File: src/rtl/sr_flag_bank_pkg.sv
// Shared types and the set/reset conflict resolution rule for the flag bank.
package sr_pkg;

  typedef enum logic [1:0] {
    CM_RST_DOM = 2'd0,
    CM_SET_DOM = 2'd1,
    CM_HOLD    = 2'd2,
    CM_TOGGLE  = 2'd3
  } conflict_mode_e;

  // Next flag value given the (already hold-masked) set/reset requests.
  function automatic logic resolve(input logic s, input logic r, input logic q,
                                   input conflict_mode_e mode);
    logic nq;
    nq = q;
    if (s && !r) begin
      nq = 1'b1;
    end else if (r && !s) begin
      nq = 1'b0;
    end else if (s && r) begin
      case (mode)
        CM_RST_DOM: nq = 1'b0;
        CM_SET_DOM: nq = 1'b1;
        CM_HOLD:    nq = q;
        CM_TOGGLE:  nq = ~q;
        default:    nq = 1'b0;
      endcase
    end
    return nq;
  endfunction

endpackage

File: src/rtl/sr_flag_bank_chan.sv
// One flag channel: registered flag, min-hold guard with deferred reset,
// edge pulses and a sticky conflict bit.
module sr_flag_chan
  import sr_pkg::*;
#(
  parameter conflict_mode_e MODE     = CM_RST_DOM,
  parameter int             MIN_HOLD = 0
) (
  input  logic clk,
  input  logic rst_n,
  input  logic s_i,
  input  logic r_i,
  input  logic clr_conflict_i,
  output logic q_o,
  output logic rise_o,
  output logic fall_o,
  output logic conflict_o,
  output logic conflict_stb_o
);

  localparam int HW = (MIN_HOLD > 0) ? $clog2(MIN_HOLD + 1) : 1;

  logic [HW-1:0] hold_cnt;
  logic          pend_rst;
  logic          hold_busy;
  logic          eff_r;
  logic          q_next;

  always_comb begin
    hold_busy      = (hold_cnt != '0);
    eff_r          = (r_i | pend_rst) & ~hold_busy;
    q_next         = resolve(s_i, eff_r, q_o, MODE);
    conflict_stb_o = s_i & r_i;
  end

  always_ff @(posedge clk) begin
    if (!rst_n) begin
      q_o        <= 1'b0;
      rise_o     <= 1'b0;
      fall_o     <= 1'b0;
      conflict_o <= 1'b0;
      hold_cnt   <= '0;
      pend_rst   <= 1'b0;
    end else begin
      q_o    <= q_next;
      rise_o <= q_next & ~q_o;
      fall_o <= ~q_next & q_o;

      if (s_i && r_i) begin
        conflict_o <= 1'b1;
      end else if (clr_conflict_i) begin
        conflict_o <= 1'b0;
      end

      // A reset arriving during the hold window is remembered until the window closes.
      if (MIN_HOLD > 0) begin
        if (q_next && !q_o) begin
          hold_cnt <= HW'(MIN_HOLD);
        end else if (hold_busy) begin
          hold_cnt <= hold_cnt - HW'(1);
        end

        if (s_i && !r_i) begin
          pend_rst <= 1'b0;
        end else if (r_i && hold_busy) begin
          pend_rst <= 1'b1;
        end else if (!q_next) begin
          pend_rst <= 1'b0;
        end
      end
    end
  end

endmodule

File: src/rtl/sr_flag_bank.sv
// Bank of N_CH independent set/reset flags sharing one saturating conflict counter.
module sr_flag_bank
  import sr_pkg::*;
#(
  parameter int N_CH          = 4,
  parameter int CONFLICT_MODE = 0,
  parameter int MIN_HOLD      = 0,
  parameter int CNT_W         = 8
) (
  input  logic             clk,
  input  logic             rst_n,
  input  logic [N_CH-1:0]  s_i,
  input  logic [N_CH-1:0]  r_i,
  input  logic [N_CH-1:0]  clr_conflict_i,
  input  logic             clr_cnt_i,
  output logic [N_CH-1:0]  q_o,
  output logic [N_CH-1:0]  qn_o,
  output logic [N_CH-1:0]  rise_o,
  output logic [N_CH-1:0]  fall_o,
  output logic [N_CH-1:0]  conflict_o,
  output logic [CNT_W-1:0] conflict_cnt_o
);

  localparam conflict_mode_e MODE = conflict_mode_e'(2'(CONFLICT_MODE));
  localparam logic [CNT_W-1:0] CNT_MAX = '1;

  logic [N_CH-1:0] conflict_stb;

  for (genvar i = 0; i < N_CH; i++) begin : g_chan
    sr_flag_chan #(
      .MODE     (MODE),
      .MIN_HOLD (MIN_HOLD)
    ) u_chan (
      .clk            (clk),
      .rst_n          (rst_n),
      .s_i            (s_i[i]),
      .r_i            (r_i[i]),
      .clr_conflict_i (clr_conflict_i[i]),
      .q_o            (q_o[i]),
      .rise_o         (rise_o[i]),
      .fall_o         (fall_o[i]),
      .conflict_o     (conflict_o[i]),
      .conflict_stb_o (conflict_stb[i])
    );
  end

  assign qn_o = ~q_o;

  // A clear in the same cycle as a conflict drops that cycle's increment.
  always_ff @(posedge clk) begin
    if (!rst_n) begin
      conflict_cnt_o <= '0;
    end else if (clr_cnt_i) begin
      conflict_cnt_o <= '0;
    end else if ((|conflict_stb) && (conflict_cnt_o != CNT_MAX)) begin
      conflict_cnt_o <= conflict_cnt_o + CNT_W'(1);
    end
  end

endmodule

File: config.mk
export PLATFORM = ihp-sg13g2
export DESIGN_NAME = sr_flag_bank
export DESIGN_NICKNAME = d
export VERILOG_FILES = /design/src/rtl/sr_flag_bank_pkg.sv /design/src/rtl/sr_flag_bank_chan.sv /design/src/rtl/sr_flag_bank.sv
export SDC_FILE = /design/constraint.sdc
export NUM_CORES = 1
export LEC_CHECK = 0
export ABC_AREA = 1
export BUFFER_PORTS_ARGS = -buffer_cell sg13g2_buf_4
export CORE_AREA = 25 25 109 112
export CTS_BUF_LIST = sg13g2_buf_8
export CTS_CLUSTER_SIZE = 5
export DETAILED_ROUTE_END_ITERATION = 12
export DIE_AREA = 0 0 134 137
export PLACE_DENSITY = 0.51
export SLEW_MARGIN = 30
export SYNTH_ARGS = -nofsm -noshare
export SYNTH_HDL_FRONTEND = slang
export SYNTH_SLANG_ARGS = --single-unit
File: constraint.sdc
create_clock -name clk -period 1.2 [get_ports clk]
set_input_delay 0.06 -clock clk [delete_from_list [all_inputs] [get_ports clk]]
set_output_delay 0.06 -clock clk [all_outputs]
set_load 0.1 [all_outputs]
==> results.yml, run 1 <==
setup_path:
  cpLargestDelayFamily: "simple AND/OR/NAND/NOR gates"
  worst-setup-path-type: "flip-flop to flip-flop"
  slowest_delay_ps: 210
  r2r_start: "conflict_cnt_o[0]"
  cp_cell_sequence: "nand3_1, nor3_2, nand4_1, buf_1, nand3_1, nand2_1, nor2_1"
  crit_path_top_delay_cell: "dfrbpq_2"
  path_max_fanout: 6
  setup.worst_path.start_class: "flip-flop"
  crit_arrival_ps: 1110
  worst_path_most_repeated_cell: "nand3_1"
  cp-end-kind: "flip-flop"
  cp.required_ps: 1220
  critPathBufInv: 1
  cp-startpoint: "conflict_cnt_o[0]"
placement:
  placed_area_sq_um: 2710
  place.gp.congestion: 0.546
  place_inst: 177
  io_buffers: 42
  hpwl_um: 3500
final_layout:
  final_nets: 200
  final_area_sq_um: 2850
  antenna_cells: 0
  area_growth_pct: 40.7
  fin_cells: 186
  drive_gt1_share_pct: 29.0
route:
  dr.pass1.iters: 4
  viasPerCell: 4.64
  num_vias: 863
  detail_route.wl_per_cell_um: 22.0
  ant_nets: 0
  drc_errors: 0
  drtIter0Drc: 33
  routed_wl_um: 4090
global_route:
  antenna_found_initial: 0
  grt_first_pass_wirelength_um: 6180
  grt_max_degree: 8
  grt_usage_pct: 3.18
  grt-ovfl-total: 0
  first_global_vias: 930
floorplan:
  io_pins: 43
  core_sq_um: 6950
  die_h_um: 137
  tapCellCount: 0
  dieWidth_um: 134
  num_rows: 22
  die_area_sq_um: 18400
  start_util_pct: 29.2
power_and_ir_drop:
  p_switching_uw: 370
  p_leak_uw: 0.271
  power_switching_share_pct: 19.8
  power_frac_seq_pct: 60.2
  power_frac_comb_pct: 12.4
  vdd_drop_max_v: 0.00273
  power.density_nw_per_um2: 655
  power.internal_uw: 1500
  clock_power_share_pct: 27.3
worst_hold_path:
  worstHoldPathType: "primary input to flip-flop"
  min-delay-start: "r_i[0]"
timing:
  final.min_clock_period_ps: 1090
  setup_viol: 0
  worst_slew_pin_slew_ps: 161
  slew_viol_final: 0
  max_slew_margin_pct: 93.6
  drv_fanout: 0
  finalClockSkew_ps: 2.23
  hold_viol: 0
  max_freq_ghz: 0.916
  grt_setup_unrepaired: "no"
  holdWs_ps: 72.4
  fin_crit_sh_pct: 90.9
yosys:
  syn_inst: 126
  ys_seq_area_share_pct: 58.0
  postSynthAreaPerCell_sq_um: 16.1
  synthTopCellsByArea: "dfrbpq_1 (58%), buf_1 (6.1%), nand3_1 (5.8%)"
  synth_largest_area_cell: "dfrbpq_1"
  yosysWarnings: 1
  synthesis.area_sq_um: 2030
  ys_types: 18
  synth_top_area_share_pct: 58.0
  ys_seq_elements: 24
clock_tree:
  worst_skew_pair.late_latency_ps: 140
  cts-root-buf: "buf_8"
  clock_path_buffers: 2
  htreeDepth: 2
  cts_buffers: 5
  cts_num_sinks: 24
  cts.clk_slew.worst_paths_ps: 30
  cts_hold_buf: 0
  cts_tree: "built"
flow_run:
  cap_violations: 0
run_status:
  status: "completed"
-- what timing repair did --
item	CTS	global route
setup buffers	0	1
setup endpoints to repair	0	1
gates resized for setup	0	0
-- synthesized netlist by cell type, drive strengths merged --
| cell | count |
|---|---|
| nand2 | 14 |
| a21oi | 12 |
| nor2 | 8 |
| o21ai | 1 |
| nand2b | 4 |
| nor3 | 7 |
| and2 | 2 |
| and3 | 2 |
| tiehi | 1 |
| dfrbpq | 24 |
| xor2 | 1 |
| nand4 | 2 |
| nand3 | 13 |
| buf | 17 |
| xnor2 | 4 |
| inv | 14 |
-- path summary, 6_finish.rpt --
| path | to | slack, ps | cells past startpoint |
|---|---|---|---|
| hold / removal | g_chan[0].u_chan.q_o | 70 | 2 |
| hold reg to reg | g_chan[2].u_chan.rise_o | 280 | 1 |
| setup / recovery | conflict_cnt_o[1] | 110 | 7 |
| setup reg to reg | conflict_cnt_o[1] | 110 | 7 |
-- registers in the layout, indices dropped and copies added (netlist names) --
signal and flops:
g_chan.u_chan.q_o 4, g_chan.u_chan.conflict_o 4, conflict_cnt_o 8, g_chan.u_chan.rise_o 4, g_chan.u_chan.fall_o 4
-- logic make-up (layout without fill, tap and decap cells) --
family	count (synthesis)	after routing	share of synthesized area [%]
flops	24	24	58.0
compound gates	13	13	5.82
simple gates	52	52	22.4
buf+inv	31	68	9.85
xor+xnor	5	5	3.58
other cells	1	24	0.358
-- through the flow --
stage                     utilization [%]  TNS, ps  total power (uW)  setup slack (ps)
after floorplan                         -    -8.12              1290             -4.08
after global placement               39.0        0              1370               139
after detailed placement             39.0        0              1370              89.4
after CTS                            41.0        0              1890              81.5
after global routing                 41.1        0              1940              5.48
final                                41.1        0              1870               109
-- final cells by class --
type	count	area (sq um)
clock inverters	3	16.3
repair buffers	46	639
multi-input cells	70	644
tie cells	24	174
fillers	439	4090
flip-flops and latches	24	1180
clock buffers	5	118
inverters	14	76.2
-- cells in the final DEF (no fill, tap or decap), drive strengths merged, types with 2 or more instances in the layout --
master / Yosys / layout
a21oi: 12 / 12
and2: 2 / 2
and3: 2 / 2
buf: 17 / 51
dfrbpq: 24 / 24
inv: 14 / 17
nand2: 14 / 14
nand2b: 4 / 4
nand3: 13 / 13
nand4: 2 / 2
nor2: 8 / 8
nor3: 7 / 7
tiehi: 1 / 24
xnor2: 4 / 4
-- power groups by stage --
stage	logic (uW)	clock network [uW]	registers, uW
after floorplan	147	0	1150
after global placement	235	0	1130
after detailed placement	235	0	1140
after CTS	235	530	1130
after global routing	247	565	1130
final	232	511	1130
-- routing by layer --
metal	routed length, um	vias to the layer above	GRT usage [%]
Metal3	1940	4	5.36
Metal2	2150	353	7.56
Metal5	0	-	0
Metal1	-	506	-
Metal4	7	0	0
-- worst register-to-register path: stages (launching register included) --
cell	delay [ps]
dfrbpq_2	210
nand3_1	160
nor3_2	160
nand4_1	120
buf_1	150
nand3_1	60
nand2_1	60
nor2_1	60
(Power assumes the default switching activity.)
==> inputs of run 2 (changes only) <==
--- a/config.mk
+++ b/config.mk
@@ -6,13 +6,13 @@
 export NUM_CORES = 1
 export LEC_CHECK = 0
 export ABC_AREA = 1
-export BUFFER_PORTS_ARGS = -buffer_cell sg13g2_buf_4
 export CORE_AREA = 25 25 109 112
 export CTS_BUF_LIST = sg13g2_buf_8
 export CTS_CLUSTER_SIZE = 5
 export DETAILED_ROUTE_END_ITERATION = 12
 export DIE_AREA = 0 0 134 137
-export PLACE_DENSITY = 0.51
+export DONT_BUFFER_PORTS = 1
+export PLACE_DENSITY = 0.4
 export SLEW_MARGIN = 30
 export SYNTH_ARGS = -nofsm -noshare
 export SYNTH_HDL_FRONTEND = slang
==> run 2 against run 1 <==
Fmax increased by 1.4%. First-iteration DRC count increased by 27%. Sequential power about the same.
==> results.yml, run 2 (same netlist as run 1, synthesis figures left out) <==
timing:
  holdWs_ps: 10.6
  slew_viol_final: 0
  max_slew_margin_pct: 81.0
  drv_fanout: 0
  max_freq_ghz: 0.929
  grt_setup_unrepaired: "no"
  final.min_clock_period_ps: 1080
  fin_crit_sh_pct: 89.7
  setup_viol: 0
  hold_viol: 0
  finalClockSkew_ps: 1.91
  worst_slew_pin_slew_ps: 478
final_layout:
  antenna_cells: 0
  seqCellArea_sq_um: 1180
  multi_input_area_sq_um: 644
  drive_gt1_share_pct: 8.33
  final_nets: 182
  n_fill_cell: 472
  fin_cells: 168
  regMostFlops: "conflict_cnt_o"
  area_growth_pct: 20.3
  final_area_sq_um: 2440
  largest_reg_flops: 8
  final_cell_mix: "tiehi (24), buf_1 (24), dfrbpq_1 (19)"
  final_util_pct: 35.1
floorplan:
  start_util_pct: 29.2
  die_area_sq_um: 18400
  die_h_um: 137
  io_pins: 43
  tapCellCount: 0
  num_rows: 22
  dieWidth_um: 134
  core_sq_um: 6950
setup_path:
  cp.required_ps: 1230
  r2r_cells: 7
  setup.worst_path.start_class: "flip-flop"
  path_max_fanout: 6
  crit_arrival_ps: 1100
  r2r_start: "conflict_cnt_o[0]"
  r2r_slack_ps: 120
  worst-setup-path-type: "flip-flop to flip-flop"
  cp-end-kind: "flip-flop"
  reg2reg_to: "conflict_cnt_o[1]"
clock_tree:
  cts-root-buf: "buf_8"
  cts_buffers: 5
  htreeDepth: 2
  worst_skew_pair.late_latency_ps: 140
  cts.clk_slew.worst_paths_ps: 30
  cts_tree: "built"
  clock_path_buffers: 2
  cts_num_sinks: 24
placement:
  placed_area_sq_um: 2260
  io_buffers: 0
  place_inst: 157
  hpwl_um: 3420
  place.gp.congestion: 0.517
route:
  detail_route.wl_per_cell_um: 24.2
  routed_wl_um: 4070
  drtIter0Drc: 42
  viasPerCell: 5.01
  dr.pass1.iters: 3
  num_vias: 841
  ant_nets: 0
  drc_errors: 0
global_route:
  grt_first_pass_wirelength_um: 6060
  antenna_found_initial: 0
  grt_util_metal4_pct: 0
  grt_max_degree: 8
  use_metal2_pct: 7.76
  use_metal3_pct: 5.16
  busiest_layer: "Metal2"
  grt-ovfl-total: 0
  grt_usage_pct: 3.17
  first_global_vias: 859
power_and_ir_drop:
  vdd_drop_max_v: 0.00309
  finalPower_uw: 1830
  power.density_nw_per_um2: 750
  p_leak_uw: 0.285
worst_hold_path:
  min_delay_path_depth: 1
  worstHoldPathType: "primary input to flip-flop"
  holdPathEnd: "g_chan[0].u_chan.fall_o"
  min-delay-start: "rst_n"
flow_run:
  cap_violations: 0
run_status:
  status: "completed"
## run 2: final cells by class
cell class | instances | share of cell area, %
repair buffers | 28 | 9.23
clock buffers | 5 | 4.84
multi-input cells | 70 | 26.4
tie cells | 24 | 7.14
clock inverters | 3 | 0.670
flip-flops and latches | 24 | 48.6
inverters | 14 | 3.13
## run 2: per-stage QoR
stage / worst slack [ps] / TNS, ps
CTS: 76.8 / 0
global placement: 107 / 0
global route: 32.9 / 0
finish: 124 / 0
detailed placement: 91.7 / 0
floorplan: -4.08 / -8.12
## run 2: layer usage
metal   up-vias  routed length [um]
Metal5        -                   0
Metal3        0                1800
Metal1      478                   -
Metal4        0                   0
Metal2      363                2270
## run 2: power breakdown
group	switching, uW	internal [uW]
Clock	204	315
Combinational	128	29.5
Sequential	37.0	1110
## run 2: worst max-delay path: stages (launching register included)
cell      delay, ps
dfrbpq_2        210
nand3_1         120
nor3_2          160
nand3_1         100
nand2_1         120
nand2_1         120
nor2_1           70
nor2_1           50
## run 2: worst max-delay path by stage
stage / startpoint / cells past startpoint / endpoint / slack [ps]
global placement: conflict_cnt_o[1] / 5 / conflict_cnt_o[2] / 110
floorplan: conflict_cnt_o[0] / 6 / conflict_cnt_o[0] / -4
global route: conflict_cnt_o[0] / 7 / conflict_cnt_o[0] / 30
detailed placement: conflict_cnt_o[1] / 5 / conflict_cnt_o[2] / 90
finish: conflict_cnt_o[0] / 7 / conflict_cnt_o[1] / 120
CTS: conflict_cnt_o[1] / 5 / conflict_cnt_o[2] / 80
## run 2: timing repair
| action | CTS | global route |
|---|---|---|
| setup buffers | 0 | 1 |
| gates resized for setup | 0 | 1 |
| setup endpoints to repair | 0 | 3 |
| hold endpoints to repair | 4 | 0 |
| hold buffers | 2 | 0 |
==> inputs of run 3 (changes only) <==
==> constraint.sdc (replaced) <==
create_clock -name clk -period 1.3 [get_ports clk]
set_input_delay 0.065 -clock clk [delete_from_list [all_inputs] [get_ports clk]]
set_output_delay 0.065 -clock clk [all_outputs]
set_load 0.1 [all_outputs]
==> run 3 against run 2 <==
Final area shrank 0.22%. Combinational power shrank 7%. Wire length grew 4.3%. Critical endpoint unchanged. Largest cell class unchanged. Largest power group unchanged. Highest routed layer is now Metal4.
==> results.yml, run 3 (same netlist as run 1, synthesis figures left out) <==
clock_tree:
  cts_num_sinks: 24
  worst_skew_pair.late_latency_ps: 140
  cts_resized: 0
  cts-root-buf: "buf_8"
  clock_path_buffers: 2
  cts.clk_slew.worst_paths_ps: 30
  cts_buffers: 5
  cts_tree: "built"
  htreeDepth: 2
power_and_ir_drop:
  power.density_nw_per_um2: 694
  p_leak_uw: 0.286
  vdd_drop_max_v: 0.00229
flow_run:
  cap_violations: 0
timing:
  hold_viol: 0
  fin_crit_sh_pct: 89.1
  final.min_clock_period_ps: 1160
  max_freq_ghz: 0.864
  setup_viol: 0
  worst_slew_pin_slew_ps: 476
  max_slew_margin_pct: 81.0
  drv_fanout: 0
  slew_viol_final: 0
  finalClockSkew_ps: 0.965
  grt_setup_unrepaired: "no"
  tns_ps: 0
  fin_ws_ps: 142
final_layout:
  area_growth_pct: 20.1
  final_cell_mix: "tiehi (24), buf_1 (24), dfrbpq_1 (21)"
  largest_reg_flops: 8
  n_fill_cell: 471
  multi_input_area_sq_um: 644
  seqCellArea_sq_um: 1180
  fin_cells: 167
  antenna_cells: 0
  regMostFlops: "conflict_cnt_o"
  drive_gt1_share_pct: 5.99
  final_nets: 181
global_route:
  grt_usage_pct: 3.34
  grt_max_degree: 8
  grt-ovfl-total: 0
  first_global_vias: 877
  antenna_found_initial: 0
  grt_first_pass_wirelength_um: 6420
floorplan:
  core_sq_um: 6950
  start_util_pct: 29.2
  num_rows: 22
  dieWidth_um: 134
  tapCellCount: 0
  die_h_um: 137
  io_pins: 43
  die_area_sq_um: 18400
placement:
  place_inst: 155
  place_ws_ps: 153
  hpwl_um: 3500
  io_buffers: 0
  place.gp.congestion: 0.504
setup_path:
  cp_cell_sequence: "nand3_1, nor3_2, nand3_1, nand2_1, nand2_1, nor2_1, nor2_1"
  critPathBufInv: 0
  crit_path_top_delay_cell: "dfrbpq_2"
  setup.worst_path.start_class: "flip-flop"
  cp-end-kind: "flip-flop"
  cp.required_ps: 1330
  crit_arrival_ps: 1180
  cpLargestDelayFamily: "simple AND/OR/NAND/NOR gates"
  cp-startpoint: "conflict_cnt_o[0]"
  cp_num_cells: 7
  path_max_fanout: 6
  r2r_cells: 7
  worst-setup-path-type: "flip-flop to flip-flop"
  slowest_delay_ps: 210
  r2r_start: "conflict_cnt_o[0]"
route:
  num_vias: 862
  wl_metal2_um: 2370
  drc_errors: 0
  routed_wl_um: 4250
  viasPerCell: 5.16
  ant_nets: 0
  dr_wl_metal3_um: 1830
  drtIter0Drc: 40
  dr.pass1.iters: 4
  metal4WireLength_um: 50
  detail_route.wl_per_cell_um: 25.4
worst_hold_path:
  worstHoldPathType: "primary input to flip-flop"
  min-delay-start: "r_i[0]"
  min_delay_path_depth: 1
run_status:
  status: "completed"
==> run 3: cell types whose count changed in the layout (fill, tap and decap cells not counted), sizes merged <==
| cell | change |
|---|---|
| buf | -2 |
| dlygate4sd3 | +1 |
==> run 3: metal layers <==
layer / vias up / part of all wire (%) / track usage (%)
Metal5: - / 0 / 0
Metal1: 471 / - / -
Metal4: 0 / 1.2 / 0
Metal2: 376 / 56 / 8.76
Metal3: 15 / 43 / 4.97
==> run 3: final timing paths <==
path	end	slack, ps
max	conflict_cnt_o[1]	140
min	g_chan[0].u_chan.fall_o	10
max reg2reg	conflict_cnt_o[1]	140
min reg2reg	g_chan[2].u_chan.rise_o	270
==> run 3: power breakdown <==
group | total [uW] | internal [uW] | switching [uW]
Sequential | 1060 | 1030 | 34.2
Combinational | 146 | 27.6 | 119
Clock | 479 | 291 | 188
==> run 3: stage by stage <==
step	hold slack, ps	area [sq um]	power, uW	utilization (%)
2_1_floorplan	131	2200	1190	-
3_3_place_gp	136	2240	1210	32.3
3_5_place_dp	138	2240	1210	32.3
4_1_cts	1.29	2410	1700	34.7
5_1_grt	4.28	2430	1750	35.0
6_report	12.5	2430	1690	35.0
==> run 3: layout make-up <==
type | instances | area share (%)
tie cells | 24 | 7.16
clock inverters | 3 | 0.671
multi-input cells | 70 | 26.5
flip-flops and latches | 24 | 48.5
inverters | 14 | 3.13
repair buffers | 27 | 9.17
clock buffers | 5 | 4.85
==> run 3: timing repair <==
item | CTS | global route
endpoints found under the hold margin | 2 | 1
setup buffers | 0 | 1
endpoints found under the setup margin | 0 | 3
hold buffers | 2 | 1
